## src/rtl/capture_ctrl_pkg.sv

```systemverilog
// Shared capture-path encodings (modes, controller states) and sample helpers.
// Imported by the capture controller, its decimator and the UI block.
package capture_ctrl_pkg;

    localparam int unsigned SampleW   = 16;
    localparam int unsigned DecimCntW = 7;

    typedef enum logic [1:0] {
        ModeRun    = 2'd0,
        ModeStop   = 2'd1,
        ModeSingle = 2'd2,
        ModeRsvd   = 2'd3
    } mode_e;

    typedef enum logic [1:0] {
        StStop  = 2'd0,
        StRun   = 2'd1,
        StArmed = 2'd2,
        StDone  = 2'd3
    } ctrl_state_e;

    // Signed a - b at one extra bit, clamped back into the sample range.
    function automatic logic [SampleW-1:0] sat_sub(input logic [SampleW-1:0] a,
                                                   input logic [SampleW-1:0] b);
        logic [SampleW:0] diff;
        diff = {a[SampleW-1], a} - {b[SampleW-1], b};
        if (diff[SampleW] != diff[SampleW-1]) begin
            sat_sub = diff[SampleW] ? {1'b1, {(SampleW-1){1'b0}}} : {1'b0, {(SampleW-1){1'b1}}};
        end else begin
            sat_sub = diff[SampleW-1:0];
        end
    endfunction

endpackage

```

## src/rtl/sample_decimator.sv

```systemverilog
// Passes one of every 2^decim_sel input strobes; the counter restarts whenever
// decim_sel changes so the first strobe after a change always qualifies.
module sample_decimator
    import capture_ctrl_pkg::*;
(
    input  logic       clk,
    input  logic       reset,
    input  logic       strobe_in,
    input  logic [2:0] decim_sel,
    output logic       strobe_out
);

    logic [DecimCntW-1:0] cnt_q, cnt_d, cnt_eff, mask;
    logic [2:0]           sel_q, sel_d;

    always_comb begin
        mask       = ~({DecimCntW{1'b1}} << decim_sel);
        cnt_eff    = (decim_sel != sel_q) ? '0 : cnt_q;
        strobe_out = strobe_in && (cnt_eff == '0);
        cnt_d      = strobe_in ? ((cnt_eff + DecimCntW'(1)) & mask) : cnt_eff;
        sel_d      = decim_sel;
    end

    always_ff @(posedge clk) begin
        if (reset) begin
            cnt_q <= '0;
            sel_q <= '0;
        end else begin
            cnt_q <= cnt_d;
            sel_q <= sel_d;
        end
    end

endmodule

```

## src/rtl/capture_ctrl.sv

```systemverilog
// Capture controller: decimates and level-shifts samples into wave_capture and
// gates the display idle flag to implement RUN / STOP / single-shot capture.
module capture_ctrl
    import capture_ctrl_pkg::*;
(
    input  logic               clk,
    input  logic               reset,
    input  logic               new_sample_ready,
    input  logic [SampleW-1:0] new_sample_in,
    input  logic [2:0]         decim_sel,
    input  logic [SampleW-1:0] trig_level,
    input  logic [1:0]         mode,
    input  logic               arm,
    input  logic               wave_display_idle_in,
    input  logic               read_index,
    output logic               cap_sample_ready,
    output logic [SampleW-1:0] cap_sample,
    output logic               cap_display_idle,
    output logic [15:0]        frame_count,
    output logic [1:0]         ctrl_state
);

    ctrl_state_e        state_q, state_d;
    logic               ready_q, ready_d;
    logic [SampleW-1:0] sample_q, sample_d;
    logic [15:0]        fc_q, fc_d;
    logic               rd_q, rd_d;
    logic               qualify;
    logic               swap;

    sample_decimator u_decim (
        .clk        (clk),
        .reset      (reset),
        .strobe_in  (new_sample_ready),
        .decim_sel  (decim_sel),
        .strobe_out (qualify)
    );

    assign swap = read_index ^ rd_q;

    // Capture datapath runs in every state so the back buffer keeps filling.
    always_comb begin
        ready_d  = qualify;
        sample_d = qualify ? sat_sub(new_sample_in, trig_level) : sample_q;
        fc_d     = swap ? fc_q + 16'd1 : fc_q;
        rd_d     = read_index;
    end

    // Mode decode comes first so a mode change overrides a same-cycle arm or swap.
    always_comb begin
        state_d = state_q;
        unique case (mode_e'(mode))
            ModeRun: state_d = StRun;
            ModeSingle: begin
                unique case (state_q)
                    StStop, StRun: state_d = StDone;
                    StDone:        if (arm) state_d = StArmed;
                    StArmed:       if (swap) state_d = StDone;
                endcase
            end
            ModeStop, ModeRsvd: state_d = StStop;
        endcase
    end

    always_ff @(posedge clk) begin
        if (reset) begin
            state_q  <= StStop;
            ready_q  <= 1'b0;
            sample_q <= '0;
            fc_q     <= '0;
            rd_q     <= 1'b0;
        end else begin
            state_q  <= state_d;
            ready_q  <= ready_d;
            sample_q <= sample_d;
            fc_q     <= fc_d;
            rd_q     <= rd_d;
        end
    end

    assign cap_display_idle = wave_display_idle_in && ((state_q == StRun) || (state_q == StArmed));
    assign cap_sample_ready = ready_q;
    assign cap_sample       = sample_q;
    assign frame_count      = fc_q;
    assign ctrl_state       = state_q;

endmodule

```

## config.mk

```make
export PLATFORM = ihp-sg13g2
export DESIGN_NAME = capture_ctrl
export DESIGN_NICKNAME = d
export VERILOG_FILES = /design/src/rtl/capture_ctrl_pkg.sv /design/src/rtl/sample_decimator.sv /design/src/rtl/capture_ctrl.sv
export SDC_FILE = /design/constraint.sdc
export NUM_CORES = 1
export LEC_CHECK = 0
export BUFFER_PORTS_ARGS = -buffer_cell sg13g2_buf_2
export CORE_UTILIZATION = 50
export CTS_CLUSTER_SIZE = 5
export DETAILED_ROUTE_END_ITERATION = 12
export GPL_TIMING_DRIVEN = 0
export PLACE_DENSITY_LB_ADDON = 0.25
export SLEW_MARGIN = 40
export SYNTH_ARGS = -nofsm -noshare
export SYNTH_HDL_FRONTEND = slang
export SYNTH_SLANG_ARGS = --single-unit
```

## constraint.sdc

```tcl
create_clock -name clk -period 1.4 [get_ports clk]
set_input_delay 0 -clock clk [delete_from_list [all_inputs] [get_ports clk]]
set_output_delay 0 -clock clk [all_outputs]
set_load 0.1 [all_outputs]
```

Word-level counts from Yosys, hierarchy flattened. Index checks and enable logic that the tools add are counted. W data, S select, Z words.

Bits in registers: 46. Bits in latches: 0. Bits in writable memories: 0. Memory bits (read-only): 0. Input port bits: 43. Word-level logic and storage cells: 41. Memories kept: 0.

$add $sub $neg: 3. $mul: 0. Divide/modulo/power cells: 0. Order comparisons: 0. Equal/unequal tests: 10. Shift-type cells: 1. Multiplexer cells: 8. Bitwise gates (word level): 3. Reductions and logical operators: 9.

Operator list (count): $mux W16 (2); $sub A16 B16 Y17 (1); $add A16 B1 Y16 const B (1); $mux W7 (2); $pmux W2 S3 (2); $eq A2 B2 Y1 const B (4); $add A7 B1 Y7 const B (1); $and A7 B7 Y7 (1); $logic_not A7 Y1 (1); $not A7 Y7 (1); $shl A7 B3 Y7 const A (1); $ne A3 B3 Y1 const B (2); $eq A2 B1 Y1 const B (2); $logic_not A2 Y1 (2); $mux W2 (2); $reduce_or A2 Y1 (2); $ne A3 B3 Y1 (1); $logic_and A1 B1 Y1 (2); $reduce_and A2 Y1 (1); $logic_or A1 B1 Y1 (1); $ne A1 B1 Y1 (1); $xor A1 B1 Y1 (1).

Longest topological paths before layout. Gate-level depths: netlist of run 1.

Depth after elaboration: 5. Mapped depth: 12.

By module. Synthesis of run 1 repeated with hierarchy kept, for this count alone.

Cell total of the unflattened synthesis: 364. Area, all modules: 5404.9 um2.

By module, submodules not included: capture_ctrl (instances 1, cells each 302, area each 4374.4 um2); sample_decimator (instances 1, cells each 62, area each 1030.5 um2).

Least setup slack after synthesis of run 1. Ideal clock, no wire load.

Kind: register to register. Start: register fc_q[0], in the netlist frame_count[0]. End: register fc_q[15], in the netlist frame_count[15]. Library setup time: 0.124 ns. Arrival: 1.675 ns. Data required time: 1.276 ns. Setup slack: -0.399 ns. Stages on the path, launching flop included: 10. Path buffers: 0. Period minus slack after synthesis: 1.799 ns. Path through: dfrbpq_1 and2_1 and4_1 and4_1 and3_1 and2_1 and2_1 nand2_1 xor2_1 nor2_1.

Word-level cells in the longest chain between the ends: 1.

RTL lines: start: declaration (line capture_ctrl.sv:26) `logic [15:0] fc_q, fc_d;`; start signal: assignment (line capture_ctrl.sv:70) `fc_q <= '0;`; start signal: assignment (line capture_ctrl.sv:76) `fc_q <= fc_d;`; $add A16 B1 Y16 (line capture_ctrl.sv:45) `fc_d = swap ? fc_q + 16'd1 : fc_q;`.

Every way passes these cells. A chain may end at the register's enable or synchronous reset.

Final worst setup path of run 1.
Start: register rd_q. End: register fc_q[13], in the netlist frame_count[13].

Word-level cells in the longest chain between the ends: 1.

RTL lines: start: declaration (line capture_ctrl.sv:27) `logic rd_q, rd_d;`; start signal: assignment (line capture_ctrl.sv:77) `rd_q <= rd_d;`; $xor A1 B1 Y1 (line capture_ctrl.sv:39) `assign swap = read_index ^ rd_q;`.

Every way passes these cells.

==> results.txt, run 1 <==
status = finished with violations
failing checks = negative setup slack
fraction of layout cells with a size suffix above 1 = 23.7%
pre-CTS WS = -0.615 ns
post-synthesis sequential area ratio = 41.7%
worst path cell trace = xor2_1 > and2_2 > and4_1 > and4_1 > buf_1 > and4_1 > nand4_1 > xor2_1 > nor2_1
vias per std cell = 5.24
multiplexer share of the synthesized area = 0.336%
Syn Area/Cell = 14.8 sq um
complex-gate fraction of the synthesized area = 13.5%
ant diodes = 0
Pleak = 246 nW
clock sink count = 46
Layout Skew = 0.00610 ns
I/O Buffers = 76
max frequency = 0.685 GHz
final worst setup slack = -0.0608 ns
synthesis-to-finish area growth = 36.0%
htree depth = 3
cts bufs inserted = 9
synth cell count leaders = 46 x dfrbpq_1, 36 x inv_1, 36 x nor2_1
Routed WL = 10.9 mm
GPL Wtd Cong = 0.527
n_taps = 0
most frequent cell after synthesis = dfrbpq_1
hold crit path type = primary input to flop
startpoint types = flop
register bit total from synthesis = 46
Die ar. = 19300 sq um
Final Critical Period = 1.46 ns
Reg area = 2260 sq um
Nets = 590
hold_ws = 0.0183 ns
max layer used = Metal4
first-pass GRT wire length = 17.1 mm
vias in the first global route = 2951
Crit path required time = 1.51 ns
max-fanout violation count = 0
CTS max path bufs = 2
main combinational cell family by area after synthesis = simple AND/OR/NAND/NOR gates
WL Metal2 = 6.13 mm
initial core utilization = 51.1%
core region area = 10600 sq um
Hold Vio Cnt, Final = 0
wire length on Metal4 = 235 microns
largest net degree at the start of global routing = 9
Remaining Overflow, GRT = 0
Crit Path Class = flop to flop
dominant cell type by area after synthesis = dfrbpq_1
FILL cells = 532
Syn. warnings = 1
wire per inst = 19.8 microns
drt drc = 0
Critical Path Max Stage Delay = 0.20 ns
Top delay family on crit path = simple AND/OR/NAND/NOR gates
RSZ-0062 raised after global routing = true
post-synthesis xor/xnor area fraction = 11.0%
Die Width = 139 microns
most frequent CP cell = and4_1
Ports = 79
initial drt markers = 165
row count = 27
total iterations of the first detailed-routing run = 4
CP arrival = 1.57 ns
Worst-path clk slew = 0.05 ns
Power Dens Cells = 444 nW/um^2
Max Cap Viol = 0
worst skew pair latency = 0.23 ns
CP max stage cell = dfrbpq_2
Setup Viol. Count Final = 20
Die Ht = 139 microns
post-route ant nets = 0
Syn Std Cell Area = 5410 sq um
Metal3 Routed Length = 4.54 mm
area of the multi-input gates = 2860 sq um
clk root buf = buf_4
CTS tree = done
Final Max Tran Viols = 0
DR vias = 2891
Tot GR Track Use = 7.68%
Synth top area share = 41.7%
WP buf/inv = 1
ys flop type = dfrbpq_1
Crit Path Max Fanout = 3
post-DP HPWL = 8.12 mm
Least-Margin Pin Slew = 0.303 ns
relative slew slack = 87.9%
Yosys cell types = 32
initial antenna violation count = 0
Worst setup EP type = flop
Area contributors post-synth = dfrbpq_1 42%, xnor2_1 6.4%, a221oi_1 6.2%
simple logic cell fraction of the synthesized area = 27.1%
period utilization = 104%
peak supply drop = 4240 uV
post-synthesis cell count = 364
## registers in the layout, indices dropped and copies added, names as in the netlist
| register | count |
|---|---|
| cap_sample | 16 |
| frame_count | 16 |
| u_decim.cnt_q | 7 |
| u_decim.sel_q | 3 |
| ctrl_state | 2 |
| cap_sample_ready | 1 |
| rd_q | 1 |
## logic make-up after synthesis
group           Yosys count
flops                    46
mux                       1
simple gates            162
xor+xnor                 41
buf+inv                  47
other cells               1
compound gates           66
## area by class of cell
| cell class | count | area share, % |
|---|---|---|
| Clock buffer | 14 | 2.27 |
| Buffer | 11 | 2.05 |
| Tie cell | 46 | 4.54 |
| Inverter | 36 | 2.67 |
| Clock inverter | 2 | 0.148 |
| Timing Repair Buffer | 127 | 18.6 |
| Sequential cell | 46 | 30.8 |
| Multi-Input combinational cell | 270 | 38.9 |
## cell usage in the layout (no fill, tap or decap), types with 10 or more instances in the layout
cell       n
nand3_1   12
buf_1     44
nand2_1   19
nor2b_1   17
nand2_2   15
xnor2_1   24
buf_4     10
a221oi_1  23
nor3_1    13
nor2_1    36
and2_1    11
nand2b_1  11
xor2_1    17
buf_2     79
a21oi_1   16
tiehi     46
inv_1     38
dfrbpq_1  40
o21ai_1   22
## power by group
part	switching (mW)	internal (mW)	total [mW]
Combinational	0.486	0.328	0.815
Sequential	0.0242	1.85	1.88
Clock	0.291	0.280	0.572
Total	0.802	2.46	3.26
## metal layers
metal | global-route usage [%] | vias to the layer above
Metal5 | 0 | -
Metal2 | 20.3 | 1239
Metal4 | 0.0965 | 0
Metal1 | - | 1600
Metal3 | 11.4 | 52
## through the flow
stage	TNS (ns)	std cells	utilization, %	power (mW)	cell area, sq um
detailed placement	-8.16	494	61.5	2.58	6510
floorplan	-1.77	409	-	2.41	5760
global route	-3.12	552	69.4	3.39	7350
CTS	-0.700	552	68.4	3.25	7240
global placement	-5.66	485	60.9	2.56	6440
finish	-0.767	552	69.4	3.26	7350
## tightest hold or removal path: stages
cell and delay [ns]:
buf_2 0.10, nand3_1 0.06, a21oi_1 0.06
## repair_timing
item / 4_1_cts / 5_1_grt
hold buffers: 7 / 0
gates resized for setup: 19 / 16
setup buffers: 35 / 6
pin swaps: 27 / 20
hold endpoints to repair: 6 / 0
setup endpoints to repair: 21 / 25
## path summary, 6_finish.rpt
check / start / cells after the start / slack (ns) / endpoint
min: decim_sel[1] / 3 / 0.02 / u_decim.cnt_q[5]
min reg2reg: cap_sample[14] / 2 / 0.31 / cap_sample[14]
max reg2reg: rd_q / 9 / -0.06 / frame_count[13]
max: rd_q / 9 / -0.06 / frame_count[13]
No activity file was read; power rests on OpenSTA's default activity.
==> inputs of run 2 (changes only) <==
- BUFFER_PORTS_ARGS: -buffer_cell sg13g2_buf_2 -> -buffer_cell sg13g2_buf_1
==> run 2 against run 1 <==
The run still ends with negative setup slack unresolved. Flip-flop and latch count unchanged. Die area stayed put. Clock-buffer cell count decreased by 2. Cell area decreased by 5.2%. Fmax fell by 1.1%. Sequential share of layout area up 1.7 points. Worst hold slack better by 0.0076 ns. Core utilization fell by 3.6 points. Global-route usage decreased by 0.33 points. Largest power group unchanged.
==> results.txt, run 2 (synthesis gave the netlist of run 1 again) <==
n_taps = 0 (unchanged)
FILL cells = 581 (was 532)
initial antenna violation count = 0 (unchanged)
status = finished with violations (unchanged)
ant diodes = 0 (unchanged)
CP max stage cell = a221oi_1 (was dfrbpq_2)
hold crit path type = primary input to flop (unchanged)
Gate power share = 23.1% (was 25.0%)
most common cell after layout, fill and taps aside = buf_1 (was buf_2)
Die ar. = 19300 sq um (unchanged)
Final Critical Period = 1.48 ns (was 1.46 ns)
first-pass GRT wire length = 16.6 mm (was 17.1 mm)
Worst setup EP type = flop (unchanged)
Critical Path Max Stage Delay = 0.23 ns (was 0.20 ns)
Setup Viol. Count Final = 20 (unchanged)
GPL Wtd Cong = 0.526 (was 0.527)
Least-Margin Pin Slew = 0.439 ns (was 0.303 ns)
setup TNS = -0.824 ns (was -0.767 ns)
startpoint types = primary input (was flop)
most frequent CP cell = a221oi_1 (was and4_1)
Flop pwr share = 59.5% (was 57.5%)
Max Cap Viol = 0 (unchanged)
drt drc = 0 (unchanged)
vias per std cell = 5.24 (about the same)
htree depth = 3 (unchanged)
cts bufs inserted = 9 (unchanged)
core region area = 10600 sq um (unchanged)
max frequency = 0.677 GHz (was 0.685 GHz)
failing checks = negative setup slack (unchanged)
relative slew slack = 82.5% (was 87.9%)
DR vias = 2803 (was 2891)
Switching Share = 24.7% (was 24.6%)
row count = 27 (unchanged)
initial drt markers = 212 (was 165)
worst reg2reg path depth = 9 (unchanged)
vias in the first global route = 2941 (was 2951)
Ports = 79 (unchanged)
CTS max path bufs = 2 (unchanged)
Nets = 575 (was 590)
Pleak = 253 nW (was 246 nW)
synthesis-to-finish area growth = 28.9% (was 36.0%)
worst skew pair latency = 0.22 ns (was 0.23 ns)
Power Dens Cells = 452 nW/um^2 (was 444 nW/um^2)
Crit. Startpoint = new_sample_in[0] (was rd_q)
RSZ-0062 raised after global routing = true (unchanged)
pre-CTS WS = -0.677 ns (was -0.615 ns)
routing usage on Metal4 = 0% (was 0.0965%)
post-route ant nets = 0 (unchanged)
worst path cell trace = buf_16 > nand2b_2 > a221oi_1 > a221oi_1 > a21oi_1 > or4_1 > nand2b_2 > buf_1 > a221oi_1 > nor2b_2 > buf_8 > buf_16 > a221oi_1 (was xor2_1 > and2_2 > and4_1 > and4_1 > buf_1 > and4_1 > nand4_1 > xor2_1 > nor2_1)
final worst setup slack = -0.0768 ns (was -0.0608 ns)
largest net degree at the start of global routing = 9 (unchanged)
max-fanout violation count = 0 (unchanged)
initial core utilization = 51.1% (unchanged)
wire per inst = 19.3 microns (was 19.8 microns)
fraction of layout cells with a size suffix above 1 = 10.5% (was 23.7%)
peak supply drop = 4340 uV (was 4240 uV)
Layout Skew = 0.00330 ns (was 0.00610 ns)
Metal2 Usage GRT = 19.5% (was 20.3%)
clock sink count = 46 (unchanged)
period utilization = 105% (was 104%)
Tot GR Track Use = 7.36% (was 7.68%)
CTS tree = done (unchanged)
commonest cells after routing, fill and taps aside = 109 x buf_1, 46 x tiehi, 40 x dfrbpq_1, 37 x inv_1, 36 x nor2_1 (was 79 x buf_2, 46 x tiehi, 44 x buf_1, 40 x dfrbpq_1, 38 x inv_1)
Metal3 global-route usage = 11.0% (was 11.4%)
total iterations of the first detailed-routing run = 4 (unchanged)
Hold Vio Cnt, Final = 0 (unchanged)
Crit Path Class = primary input to flop (was flop to flop)
clk root buf = buf_4 (unchanged)
clock network fraction of total power = 17.4% (was 17.5%)
post-DP HPWL = 8.12 mm (about the same)
Die Ht = 139 microns (unchanged)
CP Capture Point = cap_sample[3] (was frame_count[13])
I/O Buffers = 76 (unchanged)
Routed WL = 10.3 mm (was 10.9 mm)
Crit path required time = 1.48 ns (was 1.51 ns)
Crit Path Max Fanout = 8 (was 3)
slack of the worst reg-to-reg path = -0.04 ns (was -0.06 ns)
Remaining Overflow, GRT = 0 (unchanged)
CP arrival = 1.56 ns (was 1.57 ns)
Net Sw Power = 779 uW (was 802 uW)
Pint = 2.37 mW (was 2.46 mW)
Top Usage Layer GRT = Metal2 (unchanged)
Crit Reg-Reg Startpoint = rd_q (unchanged)
Worst R2R End = frame_count[13] (unchanged)
Worst-path clk slew = 0.05 ns (about the same)
Die Width = 139 microns (unchanged)
Final Max Tran Viols = 0 (unchanged)
## run 2: changes by cell type in the layout (fill, tap and decap cells not counted), moves of 2 or more
cell           delta
buf_2            -73
buf_1            +65
buf_8             -5
dlygate4sd3_1     -2
## run 2: power groups by stage
stage	combinational, mW	clock [mW]	sequential [mW]
2_1_floorplan	0.321	0	2.09
3_3_place_gp	0.643	0	1.90
3_5_place_dp	0.661	0	1.90
4_1_cts	0.719	0.568	1.88
5_1_grt	0.788	0.622	1.88
6_report	0.728	0.548	1.88
## run 2: worst max-delay path: cells and delay by family
family | cells | cell delay (ns)
compound gates | 5 | 0.72
buf+inv | 4 | 0.30
simple gates | 4 | 0.53
## run 2: cell type report
cell class,count,area [sq um],area share [%]
multi-input cells,270,2870,41.2
flip-flops and latches,46,2260,32.5
repair buffers,112,983,14.1
tie cells,46,334,4.79
inverters,36,198,2.84
clock buffers,12,152,2.19
plain buffers,11,151,2.16
clock inverters,2,10.9,0.156
## run 2: metal layers
metal / vias up / wire [microns]
Metal3: 36 / 4320
Metal4: 2 / 138
Metal1: 1564 / -
Metal5: - / 7
Metal2: 1201 / 5840
## run 2: worst min path at each step
| stage | startpoint | end | slack (ns) | cells after the start |
|---|---|---|---|---|
| 3_3_place_gp | mode[0] | ctrl_state[0] | 0.14 | 2 |
| 3_5_place_dp | mode[0] | ctrl_state[1] | 0.15 | 2 |
| 2_1_floorplan | mode[0] | ctrl_state[1] | 0.06 | 1 |
| 4_1_cts | new_sample_ready | u_decim.cnt_q[4] | 0.009 | 3 |
| 5_1_grt | mode[1] | ctrl_state[0] | 0.02 | 3 |
| 6_report | new_sample_ready | u_decim.cnt_q[4] | 0.03 | 3 |
## run 2: through the flow
step                      std cells  utilization (%)  cell area (sq um)  hold WS [ns]  total power, mW
after floorplan                 409                -               5760        0.0581             2.41
after global placement          485             59.6               6310         0.135             2.54
after detailed placement        494             60.2               6370         0.148             2.56
after CTS                       530             65.1               6890       0.00888             3.16
after global routing            535             65.8               6970        0.0157             3.29
final                           535             65.8               6970        0.0259             3.15
## run 2: what timing repair did
action	4_1_cts	5_1_grt
setup buffers	17	5
endpoints found under the setup margin	21	21
hold endpoints to repair	4	0
gates resized for setup	19	11
pin swaps	19	10
hold buffers	5	0
==> inputs of run 3 (changes only) <==
- SKIP_CTS_REPAIR_TIMING: unset -> 1
==> run 3 against run 2 <==
The run ends with negative hold slack, negative setup slack unresolved. Clock-buffer cell count did not move. Global-route usage down 0.35 points. Via count fell by 1.6%. Power decreased by 0.57%. First-iteration DRC count is 4.7% lower. Worst hold slack got worse by 0.038 ns. Fmax down 7.6%. Final cell count is 0.19% lower. Sequential power about the same. Flip-flop and latch count is the same. Core utilization fell by 0.86 points. Critical path depth is 1 higher. Critical endpoint is now cap_sample[14]. Highest routed layer is now Metal4.
==> results.txt, run 3 (synthesis gave the netlist of run 1 again) <==
post-DP HPWL = 8.12 mm (unchanged)
clk root buf = buf_4 (unchanged)
GPL Wtd Cong = 0.526 (unchanged)
max layer used = Metal4 (was Metal5)
Crit Path Class = primary input to flop (unchanged)
Setup Viol. Count Final = 21 (was 20)
Layout Skew = 0.00407 ns (was 0.00330 ns)
Worst R2R End = frame_count[13] (unchanged)
Die Ht = 139 microns (unchanged)
Metal3 Routed Length = 4.32 mm (about the same)
CP arrival = 1.69 ns (was 1.56 ns)
WP buf/inv = 4 (unchanged)
largest net degree at the start of global routing = 9 (unchanged)
peak supply drop = 5300 uV (was 4340 uV)
Gate power share = 22.5% (was 23.1%)
fraction of layout cells with a size suffix above 1 = 9.18% (was 10.5%)
Power Dens Cells = 456 nW/um^2 (was 452 nW/um^2)
initial drt markers = 202 (was 212)
CP Capture Point = cap_sample[14] (was cap_sample[3])
setup TNS = -2.92 ns (was -0.824 ns)
max-fanout violation count = 0 (unchanged)
row count = 27 (unchanged)
Switching Share = 24.8% (was 24.7%)
Crit. path cell count = 14 (was 13)
dpl cells = 494 (unchanged)
Net Sw Power = 776 uW (was 779 uW)
Pint = 2.36 mW (was 2.37 mW)
cts bufs inserted = 9 (unchanged)
drt drc = 0 (unchanged)
Routed WL = 10.1 mm (was 10.3 mm)
clock sink count = 46 (unchanged)
htree depth = 3 (unchanged)
relative slew slack = 82.5% (about the same)
Crit Path Max Fanout = 7 (was 8)
n_taps = 0 (unchanged)
Remaining Overflow, GRT = 0 (unchanged)
DR vias = 2758 (was 2803)
first-pass GRT wire length = 15.8 mm (was 16.6 mm)
Top delay family on crit path = simple AND/OR/NAND/NOR gates (was compound AO/OA/AOI/OAI gates)
Die ar. = 19300 sq um (unchanged)
vias in the first global route = 2830 (was 2941)
final worst setup slack = -0.199 ns (was -0.0768 ns)
final core utilization = 65.0% (was 65.8%)
hold crit path type = primary input to flop (unchanged)
total iterations of the first detailed-routing run = 4 (unchanged)
CTS max path bufs = 2 (unchanged)
Crit. Startpoint = new_sample_in[0] (unchanged)
Worst setup EP type = flop (unchanged)
Flop pwr share = 59.8% (was 59.5%)
synthesis-to-finish area growth = 27.2% (was 28.9%)
Die Width = 139 microns (unchanged)
Post-Layout Cell Count = 534 (was 535)
Final Max Tran Viols = 0 (unchanged)
status = finished with violations (unchanged)
core region area = 10600 sq um (unchanged)
worst reg2reg path depth = 9 (unchanged)
Crit path required time = 1.49 ns (was 1.48 ns)
Max Cap Viol = 0 (unchanged)
ant diodes = 0 (unchanged)
Least-Margin Pin Slew = 0.439 ns (about the same)
CTS tree = done (unchanged)
Ports = 79 (unchanged)
initial antenna violation count = 0 (unchanged)
initial core utilization = 51.1% (unchanged)
worst skew pair latency = 0.23 ns (was 0.22 ns)
WL Metal2 = 5.64 mm (was 5.84 mm)
I/O Buffers = 76 (unchanged)
post-route ant nets = 0 (unchanged)
vias per std cell = 5.16 (was 5.24)
failing checks = negative hold slack, negative setup slack (was negative setup slack)
Final Critical Period = 1.60 ns (was 1.48 ns)
period utilization = 114% (was 105%)
Hold Vio Cnt, Final = 1 (was 0)
wire per inst = 18.9 microns (was 19.3 microns)
most frequent CP cell = a221oi_1 (unchanged)
startpoint types = primary input (unchanged)
worst path cell trace = buf_16 > nand2b_2 > a221oi_1 > a221oi_1 > a21oi_1 > or4_1 > nand2b_2 > nand3_1 > and4_1 > buf_8 > buf_16 > buf_1 > nand2_2 > a221oi_1 (was buf_16 > nand2b_2 > a221oi_1 > a221oi_1 > a21oi_1 > or4_1 > nand2b_2 > buf_1 > a221oi_1 > nor2b_2 > buf_8 > buf_16 > a221oi_1)
Crit Reg-Reg Startpoint = rd_q (unchanged)
commonest cells after routing, fill and taps aside = 113 x buf_1, 46 x tiehi, 42 x dfrbpq_1, 37 x inv_1, 36 x nor2_1 (was 109 x buf_1, 46 x tiehi, 40 x dfrbpq_1, 37 x inv_1, 36 x nor2_1)
Nets = 574 (was 575)
RSZ-0062 raised after global routing = true (unchanged)
Critical Path Max Stage Delay = 0.26 ns (was 0.23 ns)
clock network fraction of total power = 17.6% (was 17.4%)
Tot GR Track Use = 7.00% (was 7.36%)
most common cell after layout, fill and taps aside = buf_1 (unchanged)
CP max stage cell = a221oi_1 (unchanged)
Worst-path clk slew = 0.05 ns (about the same)
max frequency = 0.626 GHz (was 0.677 GHz)
Pleak = 256 nW (was 253 nW)
wire length on Metal4 = 131 microns (was 138 microns)
slack of the worst reg-to-reg path = -0.17 ns (was -0.04 ns)
pre-CTS WS = -0.677 ns (unchanged)
hold_ws = -0.0118 ns (was 0.0259 ns)
run 3: changes by cell type in the layout (fill, tap and decap cells not counted), moves of 2 or more:
| cell | before | now |
|---|---|---|
| dfrbpq_1 | 40 | 42 |
| dlygate4sd3_1 | 5 | 3 |
| buf_1 | 109 | 113 |
| a21oi_2 | 3 | 1 |
| buf_2 | 6 | 3 |
| a21oi_1 | 15 | 17 |
| buf_4 | 9 | 11 |
| dfrbpq_2 | 6 | 4 |
run 3: worst min-delay path by stage:
stage                       start               end  cells past startpoint
after floorplan           mode[0]     ctrl_state[1]                      1
after global placement    mode[0]     ctrl_state[0]                      2
after detailed placement  mode[0]     ctrl_state[1]                      2
after CTS                 mode[0]     ctrl_state[1]                      2
after global routing        reset  u_decim.sel_q[0]                      2
final                       reset  u_decim.sel_q[0]                      2
run 3: layout make-up:
class                   instances  area (sq um)
plain buffers                  11           142
clock buffers                  12           152
clock inverters                 2          10.9
fillers                       594          3710
inverters                      36           198
multi-input cells             270          2860
flip-flops and latches         46          2260
tie cells                      46           334
repair buffers                111           922
run 3: metal layers:
metal   GRT usage, %  up-vias
Metal4        0.0482        0
Metal2          18.3     1168
Metal3          10.6       31
Metal1             -     1559
Metal5             0        -
run 3: worst reg2reg max path, delay by kind of cell, from the launching register on:
family / cells / stage delay, ns
buffers and inverters: 1 / 0.10
DFF: 1 / 0.18
xor gates and xnor gates: 2 / 0.27
and+or+nand+nor: 6 / 0.89
run 3: through the flow:
stage / area (sq um) / power [mW]
after floorplan: 5760 / 2.41
after global placement: 6310 / 2.54
after detailed placement: 6370 / 2.56
after CTS: 6540 / 3.11
after global routing: 6870 / 3.27
final: 6870 / 3.13
run 3: power groups by stage:
| stage | combinational, mW | sequential, mW | clock [mW] |
|---|---|---|---|
| 6_report | 0.705 | 1.87 | 0.553 |
| 4_1_cts | 0.662 | 1.88 | 0.568 |
| 2_1_floorplan | 0.321 | 2.09 | 0 |
| 5_1_grt | 0.766 | 1.88 | 0.625 |
| 3_5_place_dp | 0.661 | 1.90 | 0 |
| 3_3_place_gp | 0.643 | 1.90 | 0 |
